File: src/rtl/spgd_step_ctrl.sv
`default_nettype none
// ------------------------------------------------------------------------
// Module  : spgd_step_ctrl
// Purpose : SPGD two-sided perturbation sequencer driving one DAC base code
// Revision: 1.0
// ------------------------------------------------------------------------
module spgd_step_ctrl #(
  parameter int FLOAT_WIDTH    = 64,
  parameter int DAC_WIDTH      = 14,
  parameter int SETTLE_WIDTH   = 16,
  parameter int BASE_INIT      = 8192,
  parameter int TIMEOUT_CYCLES = 65535
) (
  input  logic                    ADC_CLK,
  input  logic                    RST,
  input  logic                    START,
  input  logic [SETTLE_WIDTH-1:0] SETTLE_CYCLES,
  input  logic [DAC_WIDTH-1:0]    PERTURB,
  input  logic [5:0]              DELTA_SHIFT,
  input  logic                    ADC_DONE,
  input  logic [FLOAT_WIDTH-1:0]  ADC_METRIC,
  output logic                    ADC_ENABLE,
  output logic [DAC_WIDTH-1:0]    DAC_CODE_OUT,
  output logic                    BUSY,
  output logic                    STEP_DONE,
  output logic [31:0]             STEP_COUNT,
  output logic                    ERR
);

  localparam int WW = FLOAT_WIDTH + 2;
  localparam int TW = (TIMEOUT_CYCLES > 1) ? $clog2(TIMEOUT_CYCLES) : 1;

  localparam logic [2:0] S_IDLE     = 3'd0;
  localparam logic [2:0] S_APPLY_P  = 3'd1;
  localparam logic [2:0] S_SETTLE_P = 3'd2;
  localparam logic [2:0] S_MEAS_P   = 3'd3;
  localparam logic [2:0] S_APPLY_M  = 3'd4;
  localparam logic [2:0] S_SETTLE_M = 3'd5;
  localparam logic [2:0] S_MEAS_M   = 3'd6;
  localparam logic [2:0] S_UPDATE   = 3'd7;

  localparam logic [DAC_WIDTH-1:0] BASE_RST = DAC_WIDTH'(BASE_INIT);
  localparam logic signed [WW-1:0] CODE_MAX = {{(WW-DAC_WIDTH){1'b0}}, {DAC_WIDTH{1'b1}}};
  localparam logic [TW-1:0]        TMO_LAST = TW'(TIMEOUT_CYCLES - 1);

  logic [2:0]                    state;
  logic [DAC_WIDTH-1:0]          base;
  logic [DAC_WIDTH-1:0]          dac_code;
  logic [31:0]                   step_count;
  logic                          err;
  logic signed [FLOAT_WIDTH-1:0] j_p;
  logic signed [FLOAT_WIDTH-1:0] j_m;
  logic                          armed;
  logic [SETTLE_WIDTH-1:0]       settle_cnt;
  logic [TW-1:0]                 tmo_cnt;

  logic signed [WW-1:0]          base_w;
  logic signed [WW-1:0]          perturb_w;
  logic signed [FLOAT_WIDTH:0]   diff;
  logic signed [FLOAT_WIDTH:0]   delta;
  logic [DAC_WIDTH-1:0]          code_plus;
  logic [DAC_WIDTH-1:0]          code_minus;
  logic [DAC_WIDTH-1:0]          new_base;
  logic                          capture;

  // Operands are widened to FLOAT_WIDTH+2 so no sum or difference can wrap before clamping.
  function automatic logic [DAC_WIDTH-1:0] sat(input logic signed [WW-1:0] v);
    logic [DAC_WIDTH-1:0] r;
    if (v[WW-1])
      r = '0;
    else if (v > CODE_MAX)
      r = {DAC_WIDTH{1'b1}};
    else
      r = v[DAC_WIDTH-1:0];
    return r;
  endfunction

  always_comb begin
    base_w     = {{(WW-DAC_WIDTH){1'b0}}, base};
    perturb_w  = {{(WW-DAC_WIDTH){1'b0}}, PERTURB};
    diff       = {j_p[FLOAT_WIDTH-1], j_p} - {j_m[FLOAT_WIDTH-1], j_m};
    delta      = diff >>> DELTA_SHIFT;
    code_plus  = sat(base_w + perturb_w);
    code_minus = sat(base_w - perturb_w);
    new_base   = sat(base_w + {delta[FLOAT_WIDTH], delta});
    capture    = armed && ADC_DONE;
  end

  always_ff @(posedge ADC_CLK or posedge RST) begin
    if (RST) begin
      state      <= S_IDLE;
      base       <= BASE_RST;
      dac_code   <= BASE_RST;
      step_count <= '0;
      err        <= 1'b0;
      j_p        <= '0;
      j_m        <= '0;
      armed      <= 1'b0;
      settle_cnt <= '0;
      tmo_cnt    <= '0;
    end else begin
      case (state)
        S_IDLE: begin
          dac_code <= base;
          if (START)
            state <= S_APPLY_P;
        end
        S_APPLY_P, S_APPLY_M: begin
          dac_code   <= (state == S_APPLY_P) ? code_plus : code_minus;
          settle_cnt <= SETTLE_CYCLES;
          state      <= (state == S_APPLY_P) ? S_SETTLE_P : S_SETTLE_M;
        end
        S_SETTLE_P, S_SETTLE_M: begin
          if (settle_cnt == '0) begin
            tmo_cnt <= '0;
            armed   <= 1'b0;
            state   <= (state == S_SETTLE_P) ? S_MEAS_P : S_MEAS_M;
          end else begin
            settle_cnt <= settle_cnt - SETTLE_WIDTH'(1);
          end
        end
        S_MEAS_P, S_MEAS_M: begin
          // A DONE level is only trusted after it has been seen low in this measurement.
          if (capture) begin
            armed <= 1'b0;
            if (state == S_MEAS_P) begin
              j_p   <= ADC_METRIC;
              state <= S_APPLY_M;
            end else begin
              j_m   <= ADC_METRIC;
              state <= S_UPDATE;
            end
          end else if (tmo_cnt == TMO_LAST) begin
            err      <= 1'b1;
            armed    <= 1'b0;
            dac_code <= base;
            state    <= S_IDLE;
          end else begin
            tmo_cnt <= tmo_cnt + TW'(1);
            if (!ADC_DONE)
              armed <= 1'b1;
          end
        end
        S_UPDATE: begin
          base       <= new_base;
          dac_code   <= new_base;
          step_count <= step_count + 32'd1;
          state      <= START ? S_APPLY_P : S_IDLE;
        end
        default: state <= S_IDLE;
      endcase
    end
  end

  assign ADC_ENABLE   = (state == S_MEAS_P) || (state == S_MEAS_M);
  assign BUSY         = (state != S_IDLE);
  assign STEP_DONE    = (state == S_UPDATE);
  assign DAC_CODE_OUT = dac_code;
  assign STEP_COUNT   = step_count;
  assign ERR          = err;

endmodule
`default_nettype wire

File: config.mk
export PLATFORM = ihp-sg13g2
export DESIGN_NAME = spgd_step_ctrl
export DESIGN_NICKNAME = d
export VERILOG_FILES = /design/src/rtl/spgd_step_ctrl.sv
export SDC_FILE = /design/constraint.sdc
export NUM_CORES = 1
export LEC_CHECK = 0
export BUFFER_PORTS_ARGS = -buffer_cell sg13g2_buf_4
export CORE_MARGIN = 20
export CORE_UTILIZATION = 55
export DETAILED_ROUTE_END_ITERATION = 12
export PLACE_DENSITY = 0.83
export SYNTH_ARGS = -nofsm -noshare
export SYNTH_HDL_FRONTEND = slang
export SYNTH_SLANG_ARGS = --single-unit
File: constraint.sdc
create_clock -name ADC_CLK -period 4.5 [get_ports ADC_CLK]
set_input_delay 0.225 -clock ADC_CLK [delete_from_list [all_inputs] [get_ports ADC_CLK]]
set_output_delay 0.225 -clock ADC_CLK [all_outputs]
set_load 0.02 [all_outputs]
Word-level counts from Yosys, hierarchy flattened --
Cells that the tools add are included.
Word-level totals: flip-flop bits (word level) 225, bits of input ports 104, output and inout port bits 50, word-level logic and storage cells 88
Operators by class: $add $sub $neg 7, $lt $le $gt $ge 3, equal/unequal tests 16, shift-type cells 1, multiplexer cells 30, bitwise operators 2, reductions and logical operators 19
Operators by type and width (count):
- $mux 14 | 9
- $add 15x65->66 | 1
- $gt 66x15->1 const B | 1
- $sshr 65x6->65 | 1
- $sub 64x64->65 | 1
- $mux 16 | 4
- $pmux 16 s2 | 2
- $pmux 14 s4 | 1
- $add 32x1->32 const B | 1
- $mux 3 | 6
- $reduce_and 3->1 | 6
- $add 16x1->16 const B | 1
- $eq 16x16->1 const B | 1
- $logic_not 16->1 | 1
- $sub 16x1->16 const B | 1
- $add 14x14->15 | 1
- $gt 15x14->1 const B | 1
- $gt 15x15->1 const B | 1
- $pmux 3 s5 | 1
- $sub 14x14->15 | 1
- $eq 3x3->1 const B | 4
- $ne 2x2->1 const B | 6
- $eq 3x2->1 const B | 2
- $reduce_or 2->1 | 3
- 15 further kinds | 21

Longest topological paths before layout --
Gate-level depths: netlist of run 1.
word-level depth 7, gate-level depth with buffers 41, gate-level depth less buffers 26

Worst setup path after synthesis of run 1 --
Ideal clock, no wire load.
path type reg2reg, from reg j_m[22], to reg base[0], library setup time 0.133 ns, arrival time 4.382 ns, path slack -0.015 ns, cell stages (with the launch flop) 39, buffers on the path 12, period minus slack after synthesis 4.515 ns, cells stage by stage dfrbpq_1 buf_4 xnor2_1 buf_2 and4_1 buf_8 nand2_2 or4_1 buf_8 and4_1 buf_8 a221oi_1 buf_4 nor2_2 xnor2_1 mux4_1 buf_4 mux4_1 (+3 left out) xor2_1 and4_1 a22oi_1 buf_4 o21ai_1 nand4_1 a21oi_2 buf_8 and2_1 buf_2 a22oi_1 nor4_2 nand4_1 or2_1 buf_8 buf_16 o21ai_1 a22oi_1
On the way: word-level cells in the longest chain between the ends 6
RTL lines:
- start: declaration | RTL line 52 | logic signed [FLOAT_WIDTH-1:0] j_m;
- start signal: assignment | RTL line 97 | j_m <= '0;
- start signal: assignment | RTL line 130 | j_m <= ADC_METRIC;
- $sub 64x64->65 * | RTL line 81 | diff = {j_p[FLOAT_WIDTH-1], j_p} - {j_m[FLOAT_WIDTH-1], j_m};
- $sshr 65x6->65 * | RTL line 82 | delta = diff >>> DELTA_SHIFT;
- $add 15x65->66 * | RTL line 85 | new_base = sat(base_w + {delta[FLOAT_WIDTH], delta});
- $gt 66x15->1 | RTL line 71 | else if (v > CODE_MAX)
- $mux 14 | RTL line 71
- $mux 14 * | RTL line 69 | if (v[WW-1])
- end signal: assignment | RTL line 145 | base <= new_base;
- end: declaration | RTL line 47 | logic [DAC_WIDTH-1:0] base;
Every way passes the cells marked *; elsewhere a longest branch is shown, timed or not. A chain may end at the register's enable or synchronous reset.

Worst setup path after layout of run 1 --
from reg j_p[4], to reg dac_code[13], in the netlist DAC_CODE_OUT[13]
On the way: word-level cells in the longest chain between the ends 7
RTL lines:
- start: declaration | RTL line 51 | logic signed [FLOAT_WIDTH-1:0] j_p;
- start signal: assignment | RTL line 96 | j_p <= '0;
- start signal: assignment | RTL line 127 | j_p <= ADC_METRIC;
- $sub 64x64->65 * | RTL line 81
- $sshr 65x6->65 * | RTL line 82
- $add 15x65->66 * | RTL line 85
- $gt 66x15->1 | RTL line 71
- $mux 14 | RTL line 71
- $mux 14 * | RTL line 69
- $pmux 14 s4 * | RTL line 102 | case (state)
- end signal: assignment | RTL line 104 | dac_code <= base;
- end signal: assignment | RTL line 109 | dac_code <= (state == S_APPLY_P) ? code_plus : code_minus;
- end signal: assignment | RTL line 136 | dac_code <= base;
- end: declaration | RTL line 48 | logic [DAC_WIDTH-1:0] dac_code;
Marks and branches as above.

==> qor.yml, run 1 <==
ant_nets: 0
crit_arrival_ns: 5.12
wl_um: 135000
grt_pass1_wl_um: 205000
critical_path_class: "reg -> reg"
synth_area_per_cell_um2: 12.2
h-tree-depth: 3
ys_ff_latch: 225
finalCritPeriodShare_pct: 110
r2r_slack_ns: -0.47
syn-num-nets: 4259
hp-start: "ADC_METRIC[2]"
synth.distinct_cells: 40
viasPerCell: 6.80
hold_path_end: "j_m[2]"
place_hpwl_um: 109000
dr.pass1.iters: 5
cts_buffers: 38
worst_slew_pin_slew_ns: 1.06
slew_headroom_pct: 57.7
worstSetupStartpoint: "j_p[4]"
synthFlopType: "dfrbpq_1"
drtIter0Drc: 3405
slew_viol_final: 0
finalClockSkew_ns: 0.0143
drv_fanout: 0
drv_cap: 0
numPortBuffers: 153
wl_per_cell_um: 26.9
clk_path_buf_depth: 3
yosysTopAreaCell: "dfrbpq_1"
antenna_cells: 0
vias: 34100
cp_max_fo: 6
rsz0062_at_grt: "true"
grtUsageTotal_pct: 14.2
die_y_um: 344
final_util_pct: 65.8
crit_path_end_kind: "flip-flop"
clockRootBuffer: "buf_16"
yosysSeqAreaShare_pct: 21.7
cp_slowest_stage_delay_ns: 0.23
grt_antenna_before_repair: 0
hp-class: "in -> reg"
start_util_pct: 56.1
cts.sinks: 225
chipWidth_um: 344
crit_family: "compound AO/OA/AOI/OAI gates"
worst_slack_ns: -0.471
taps: 0
yosys_warnings: 1
min_path_cells: 3
std_cell_rows: 79
finalHoldViolations: 0
nNetsFinal: 5111
netlist.area_leader.share_pct: 21.7
cts_tree: "done"
insertion_delay_ns: 0.28
core_um2: 90600
syn_area_um2: 50800
drc: 0
grt_max_degree: 9
crit_required_ns: 4.65
syn_inst: 4155
cp_num_buf_inv: 12
grt_pass1_vias: 31300
fmax_ghz: 0.201
die_area_um2: 118000
drive_above_1_share_pct: 8.58
outcome: "finished with violations"
violations: "negative setup slack"
grt_overflow: 0
synthTopCellsByArea: "dfrbpq_1, o21ai_1, mux2_1"
fin_crit_ns: 4.97
cpMostUsedCell: "buf_1"
nFillCells: 4681
r2r_start: "j_p[4]"
setup_viol: 28
clk_pin_slew_worst_paths_ns: 0.02
gp_congestion: 0.606
cp-start-kind: "flip-flop"
r2r_end: "DAC_CODE_OUT[13]"
r2r_cells: 38
io_pins: 154
cp_slowest_cell: "or4_1"
syn_to_final_growth_pct: 17.4
-- cell families (layout without fill, tap and decap cells) --
kind of cell | count (synthesis) | in the layout | share of synthesized area (%)
mux | 204 | 204 | 8.70
compound gates | 1027 | 1027 | 20.9
flops | 225 | 225 | 21.7
simple gates | 1714 | 1714 | 30.0
buf+inv | 752 | 1607 | 12.0
xor+xnor | 233 | 233 | 6.66
-- worst reg2reg max path: cells and delay by family (launching register included) --
kind | cells | stage delay (ns)
DFF | 1 | 0.18
buffers and inverters | 12 | 1.30
AOI/OAI and AO/OA | 15 | 2.06
and+or+nand+nor | 11 | 1.29
-- cell usage after synthesis (all sizes together), types with 103 or more instances --
cell	n
a21o	105
dfrbpq	225
a221oi	134
buf	599
nor2	352
mux2	168
nand2b	144
inv	153
xnor2	130
nor2b	110
a21oi	269
o21ai	424
xor2	103
nand2	415
nand3	134
nor3	124
-- sequential cells by signal (all words and copies together) (netlist names) --
signal / cells
settle_cnt: 16
j_p: 64
ERR: 1
armed: 1
DAC_CODE_OUT: 14
STEP_COUNT: 32
state: 3
base: 14
tmo_cnt: 16
j_m: 64
-- worst max-delay path by stage --
stage	cells after the start	slack [ns]	end
after floorplan	38	0.01	base[0]
after detailed placement	33	-0.41	DAC_CODE_OUT[4]
after global routing	34	-0.73	DAC_CODE_OUT[13]
after CTS	33	-0.16	DAC_CODE_OUT[4]
final	38	-0.47	DAC_CODE_OUT[13]
after global placement	32	-0.17	base[4]
-- cell usage in the layout (no fill, tap or decap), types with 14 or more instances in the layout --
cell and count:
buf_4 169, or2_1 57, xnor2_1 130, and4_1 30
or4_1 24, buf_2 99, mux2_1 168, and3_1 45
dfrbpq_1 205, nor2b_1 96, nor2b_2 14, a22oi_1 95
dfrbpq_2 20, xor2_1 103, inv_1 152, nand2_1 408
nor3_1 115, nor4_1 53, nor2_1 345, nand4_1 68
buf_16 43, or3_1 21, nor4_2 24, a21oi_2 15
a221oi_1 134, nand3b_1 16, a21oi_1 254, nand3_1 134
nand2b_1 141, and2_1 95, a21o_1 100, mux4_1 36
o21ai_1 424, buf_1 1131
-- per-layer routing --
layer | wire, µm | track usage, % | vias to the layer above | share of wire, %
Metal5 | 597 | 0.0145 | - | 0.44
Metal4 | 16800 | 1.91 | 88 | 12
Metal3 | 57100 | 21.9 | 2424 | 42
Metal2 | 60300 | 34.6 | 15300 | 45
Metal1 | - | - | 16200 | -
-- area by class of cell --
cell class | count | area (µm²) | share of cell area (%)
Timing Repair Buffer | 1411 | 11900 | 19.9
Sequential cell | 225 | 11100 | 18.5
Multi-Input combinational cell | 3178 | 34000 | 56.9
Clock buffer | 42 | 1910 | 3.19
Inverter | 153 | 840 | 1.41
Clock inverter | 1 | 5.44 | 0.00913
-- stage by stage --
stage	setup slack, ns	TNS (ns)	hold WS (ns)	area, µm²	instances
CTS	-0.157	-2.68	0.0478	59000	4961
global placement	-0.168	-3.75	0.276	56400	4847
global route	-0.728	-18.49	0.0632	59600	5010
detailed placement	-0.407	-9.23	0.284	56400	4849
floorplan	0.0101	0	0.269	50800	4155
finish	-0.471	-11.23	0.112	59600	5010
-- timing repair --
action	CTS	global route
resized for setup	40	56
hold endpoints to repair	0	0
setup endpoints to repair	28	28
hold buffers	0	0
setup buffers	72	58
pin swaps	51	85
Power of run 1 is not shown: default switching activity piles up to over one toggle a cycle in this logic, so the estimate is an artifact.
==> inputs of run 2 (changes only) <==
Settings changed: PLACE_DENSITY 0.83 to 0.8, TNS_END_PERCENT set to 10.
Clock period 4.5 ns to 4.7 ns, I/O delays scaled along.
==> run 2 against run 1 <==
Against the previous run:
- via count shrank 7.0%
- the run still ends with negative setup slack unresolved
- hold slack improved by 0.013 ns
- largest cell class unchanged
- global-route usage fell by 0.70 points
- routed wire length decreased by 5.4%
- sequential share of layout area increased by 1.3 points
- die area unchanged
- critical endpoint is now DAC_CODE_OUT[7]
- critical path type unchanged
==> qor.yml, run 2 (synthesis gave the netlist of run 1 again) <==
cts_buffers: 38  # unchanged
stdcell_count: 4492  # was 5010
cp_num_buf_inv: 6  # was 12
clk_path_buf_depth: 3  # unchanged
vias: 31700  # was 34100
clockRootBuffer: "buf_16"  # unchanged
die_area_um2: 118000  # unchanged
cts.sinks: 225  # unchanged
gp_congestion: 0.612  # was 0.606
cp.depth: 32  # was 38
worst_slew_pin_slew_ns: 1.03  # was 1.06 ns
postCtsHoldBufs: 0  # unchanged
grt_pass1_wl_um: 194000  # was 205000 µm
post-place-cells: 4310  # was 4849
cp_slowest_stage_delay_ns: 0.25  # was 0.23 ns
crit_path_end_kind: "flip-flop"  # unchanged
r2r_end: "DAC_CODE_OUT[7]"  # was DAC_CODE_OUT[13]
insertion_delay_ns: 0.27  # was 0.28 ns
dr.pass1.iters: 5  # unchanged
std_cell_rows: 79  # unchanged
wl_um: 127000  # was 135000 µm
worstSetupStartpoint: "j_m[16]"  # was j_p[4]
grt_max_degree: 9  # unchanged
placed_area_um2: 52400  # was 56400 µm²
wl_per_cell_um: 28.4  # was 26.9 µm
r2r_cells: 32  # was 38
finalCritPeriodShare_pct: 106  # was 110%
nFillCells: 5026  # was 4681
drtIter0Drc: 2917  # was 3405
viasPerCell: 7.05  # was 6.80
numPortBuffers: 153  # unchanged
chipWidth_um: 344  # unchanged
cp-start-kind: "flip-flop"  # unchanged
mostFrequentLayoutCell: "buf_1"  # unchanged
final_area_um2: 55800  # was 59600 µm²
grtUsageTotal_pct: 13.5  # was 14.2%
min_path_cells: 3  # unchanged
nNetsFinal: 4593  # was 5111
start_util_pct: 56.1  # unchanged
fin_crit_ns: 4.96  # was 4.97 ns
taps: 0  # unchanged
outcome: "finished with violations"  # unchanged
setup_viol: 28  # unchanged
worst_slack_ns: -0.260  # was -0.471 ns
drc: 0  # unchanged
slew_viol_final: 0  # unchanged
dp_slack_ns: -0.366  # was -0.407 ns
hp-class: "in -> reg"  # unchanged
antenna_cells: 0  # unchanged
crit_family: "compound AO/OA/AOI/OAI gates"  # unchanged
h-tree-depth: 3  # unchanged
cts_tree: "done"  # unchanged
critical_path_class: "reg -> reg"  # unchanged
grt_antenna_before_repair: 0  # unchanged
drv_cap: 0  # unchanged
fmax_ghz: 0.202  # was 0.201 GHz
slew_headroom_pct: 58.8  # was 57.7%
die_y_um: 344  # unchanged
crit_required_ns: 4.84  # was 4.65 ns
clk_pin_slew_worst_paths_ns: 0.02  # about the same
crit_end: "DAC_CODE_OUT[7]"  # was DAC_CODE_OUT[13]
drive_above_1_share_pct: 8.90  # was 8.58%
io_pins: 154  # unchanged
grt_overflow: 0  # unchanged
r2r_slack_ns: -0.26  # was -0.47 ns
hold_ws_ns: 0.125  # was 0.112 ns
cp_slowest_cell: "dfrbpq_1"  # was or4_1
rsz0062_at_grt: "true"  # unchanged
most-common-layout-cells: "buf_1, o21ai_1, nand2_1"  # unchanged
crit_arrival_ns: 5.10  # was 5.12 ns
syn_to_final_growth_pct: 9.73  # was 17.4%
r2r_start: "j_m[16]"  # was j_p[4]
grt_pass1_vias: 29400  # was 31300
finalHoldViolations: 0  # unchanged
ant_nets: 0  # unchanged
place_hpwl_um: 103000  # was 109000 µm
cp_max_fo: 8  # was 6
core_um2: 90600  # unchanged
violations: "negative setup slack"  # unchanged
finalClockSkew_ns: 0.0131  # was 0.0143 ns
drv_fanout: 0  # unchanged
-- run 2: changes by cell type in the layout (fill, tap and decap cells not counted), sizes merged --
cell / before / now
buf: 1453 / 935
-- run 2: area by class of cell --
cell class	count	area, µm²	area share, %
inverters	153	840	1.51
multi-input cells	3178	34000	61.0
flip-flops and latches	225	11100	19.8
clock inverters	1	5.44	0.00976
clock buffers	42	1910	3.42
repair buffers	893	7930	14.2
-- run 2: routing by layer --
layer	routed length, µm	GRT usage, %	part of all wire, %	up-vias
Metal1	-	-	-	15200
Metal2	57400	32.8	45	14400
Metal3	55200	21.0	43	2029
Metal4	14200	1.54	11	74
Metal5	617	0.0869	0.48	-
-- run 2: worst reg2reg max path: cells and delay by family (launching register included) --
kind,cells,stage delay [ns]
and+or+nand+nor,10,1.48
xor gates and xnor gates,4,0.65
buffers and inverters,6,0.68
AOI/OAI and AO/OA,12,1.75
DFF,1,0.25
-- run 2: timing repair --
action / in CTS / in global routing
gates resized for setup: 63 / 42
endpoints found under the setup margin: 28 / 28
setup buffers: 103 / 47
gates cloned: 0 / 0
pin swaps: 72 / 95
-- run 2: worst min path at each step --
| stage | startpoint | to | slack [ns] |
|---|---|---|---|
| floorplan | settle_cnt[11] | settle_cnt[11] | 0.27 |
| detailed placement | STEP_COUNT[31] | STEP_COUNT[31] | 0.28 |
| finish | ADC_METRIC[22] | j_p[22] | 0.13 |
| global route | ADC_METRIC[1] | j_m[1] | 0.06 |
| CTS | ADC_METRIC[10] | j_m[10] | 0.06 |
| global placement | STEP_COUNT[31] | STEP_COUNT[31] | 0.28 |
-- run 2: through the flow --
step,util (%),TNS [ns]
floorplan,-,0
global placement,57.8,-1.72
detailed placement,57.8,-8.87
CTS,61.0,-0.0173
global route,61.5,-13.43
finish,61.5,-6.03
Power of run 2 is left out for the same reason.
==> inputs of run 3 (changes only) <==
Settings changed: CELL_PAD_IN_SITES_DETAIL_PLACEMENT set to 1, CELL_PAD_IN_SITES_GLOBAL_PLACEMENT set to 2, CORE_UTILIZATION 55 to 40, PLACE_DENSITY 0.8 to 0.9.
==> run 3 against run 2 <==
Against the previous run:
- the run still ends with negative setup slack unresolved
- clock skew increased by 0.0041 ns
- die area increased by 33%
- register-to-register slack about the same
- non-clock buffer count increased by 415
- critical path depth increased by 3
- sequential cell count unchanged
- critical endpoint is now DAC_CODE_OUT[3]
- largest cell class unchanged
==> qor.yml, run 3 (synthesis gave the netlist of run 1 again) <==
outcome: "finished with violations"  # unchanged
violations: "negative setup slack"  # unchanged
setup_viol: 28  # unchanged
core_um2: 125000  # was 90600 µm²
fmax_ghz: 0.201  # was 0.202 GHz
h-tree-depth: 3  # unchanged
cts_buffers: 38  # unchanged
insertion_delay_ns: 0.29  # was 0.27 ns
cp-start-kind: "flip-flop"  # unchanged
ant_nets: 0  # unchanged
drtIter0Drc: 2351  # was 2917
std_cell_rows: 93  # was 79
clockRootBuffer: "buf_16"  # unchanged
finalHoldViolations: 0  # unchanged
wl_um: 154000  # was 127000 µm
drv_fanout: 0  # unchanged
rsz0062_at_grt: "true"  # unchanged
start_util_pct: 40.6  # was 56.1%
dr.pass1.iters: 5  # unchanged
fin_crit_ns: 4.97  # was 4.96 ns
slew_viol_final: 0  # unchanged
most-common-layout-cells: "buf_1, o21ai_1, nand2_1"  # unchanged
grt_antenna_before_repair: 0  # unchanged
cts.sinks: 225  # unchanged
gp_congestion: 0.553  # was 0.612
worst_slew_pin_slew_ns: 1.60  # was 1.03 ns
syn_to_final_growth_pct: 16.3  # was 9.73%
postCtsHoldBufs: 0  # unchanged
hp-class: "in -> reg"  # unchanged
grt_overflow: 0  # unchanged
crit_arrival_ns: 5.11  # was 5.10 ns
crit_required_ns: 4.84  # about the same
finalCritPeriodShare_pct: 106  # about the same
slew_headroom_pct: 36.3  # was 58.8%
viasPerCell: 6.75  # was 7.05
cp_slowest_cell: "or2_2"  # was dfrbpq_1
hold_ws_ns: 0.114  # was 0.125 ns
place_hpwl_um: 124000  # was 103000 µm
cp_max_fo: 8  # unchanged
drc: 0  # unchanged
cts_tree: "done"  # unchanged
cp_slowest_stage_delay_ns: 0.25  # about the same
drive_above_1_share_pct: 10.6  # was 8.90%
antenna_cells: 0  # unchanged
finalClockSkew_ns: 0.0171  # was 0.0131 ns
critical_path_class: "reg -> reg"  # unchanged
die_y_um: 396  # was 344 µm
chipWidth_um: 396  # was 344 µm
wl_per_cell_um: 31.3  # was 28.4 µm
io_pins: 154  # unchanged
vias: 33100  # was 31700
nNetsFinal: 5008  # was 4593
grt_max_degree: 9  # unchanged
dp_slack_ns: -0.276  # was -0.366 ns
clk_pin_slew_worst_paths_ns: 0.02  # about the same
clk_path_buf_depth: 3  # unchanged
grtUsageTotal_pct: 12.2  # was 13.5%
grt_pass1_wl_um: 230000  # was 194000 µm
grt_pass1_vias: 32600  # was 29400
die_area_um2: 157000  # was 118000 µm²
numPortBuffers: 153  # unchanged
worst_slack_ns: -0.271  # was -0.260 ns
taps: 0  # unchanged
mostFrequentLayoutCell: "buf_1"  # unchanged
drv_cap: 0  # unchanged
crit_path_end_kind: "flip-flop"  # unchanged
## run 3: timing repair
action,in CTS,in global routing
setup buffers,197,74
setup endpoints to repair,28,28
resized for setup,104,52
pin swaps,112,98
gates cloned,0,0
## run 3: layer usage
layer,share of wire (%),wire length (µm),vias up,global-route usage (%)
Metal4,7.2,11100,19,0.635
Metal3,43,66300,1459,19.0
Metal2,49,75800,15600,30.2
Metal1,-,-,16000,-
Metal5,0.17,260,-,0
## run 3: layout make-up
| cell class | count | area, µm² |
|---|---|---|
| fillers | 9551 | 66100 |
| multi-input cells | 3178 | 34100 |
| repair buffers | 1308 | 11200 |
| flip-flops and latches | 225 | 11100 |
| clock buffers | 42 | 1910 |
| inverters | 153 | 846 |
| clock inverters | 1 | 5.44 |
## run 3: path summary, 6_finish.rpt
check	from	end	slack, ns	cells after the start
setup / recovery	j_p[7]	DAC_CODE_OUT[3]	-0.27	35
hold / removal	ADC_METRIC[62]	j_m[62]	0.11	3
setup reg to reg	j_p[7]	DAC_CODE_OUT[3]	-0.27	35
hold reg to reg	STEP_COUNT[31]	STEP_COUNT[31]	0.28	1
max in group asynchronous	RST	j_m[0]	3.14	6
min in group asynchronous	RST	j_p[20]	0.69	3
## run 3: critical path: cells and delay by family (launching register included)
kind	cells	cell delay [ns]
compound gates	13	1.73
xor+xnor	1	0.19
buf+inv	9	1.02
flops	1	0.19
simple gates	12	1.69
## run 3: per-stage QoR
stage | TNS, ns | area (µm²) | utilization, % | std cells
6_report | -6.03 | 59100 | 47.2 | 4907
5_1_grt | -15.08 | 59100 | 47.2 | 4907
4_1_cts | -0.0352 | 58400 | 46.6 | 4840
3_5_place_dp | -6.40 | 54600 | 43.6 | 4603
3_3_place_gp | -1.47 | 54600 | 43.6 | 4603
2_1_floorplan | 0 | 50800 | - | 4155
Power of run 3 is left out for the same reason.
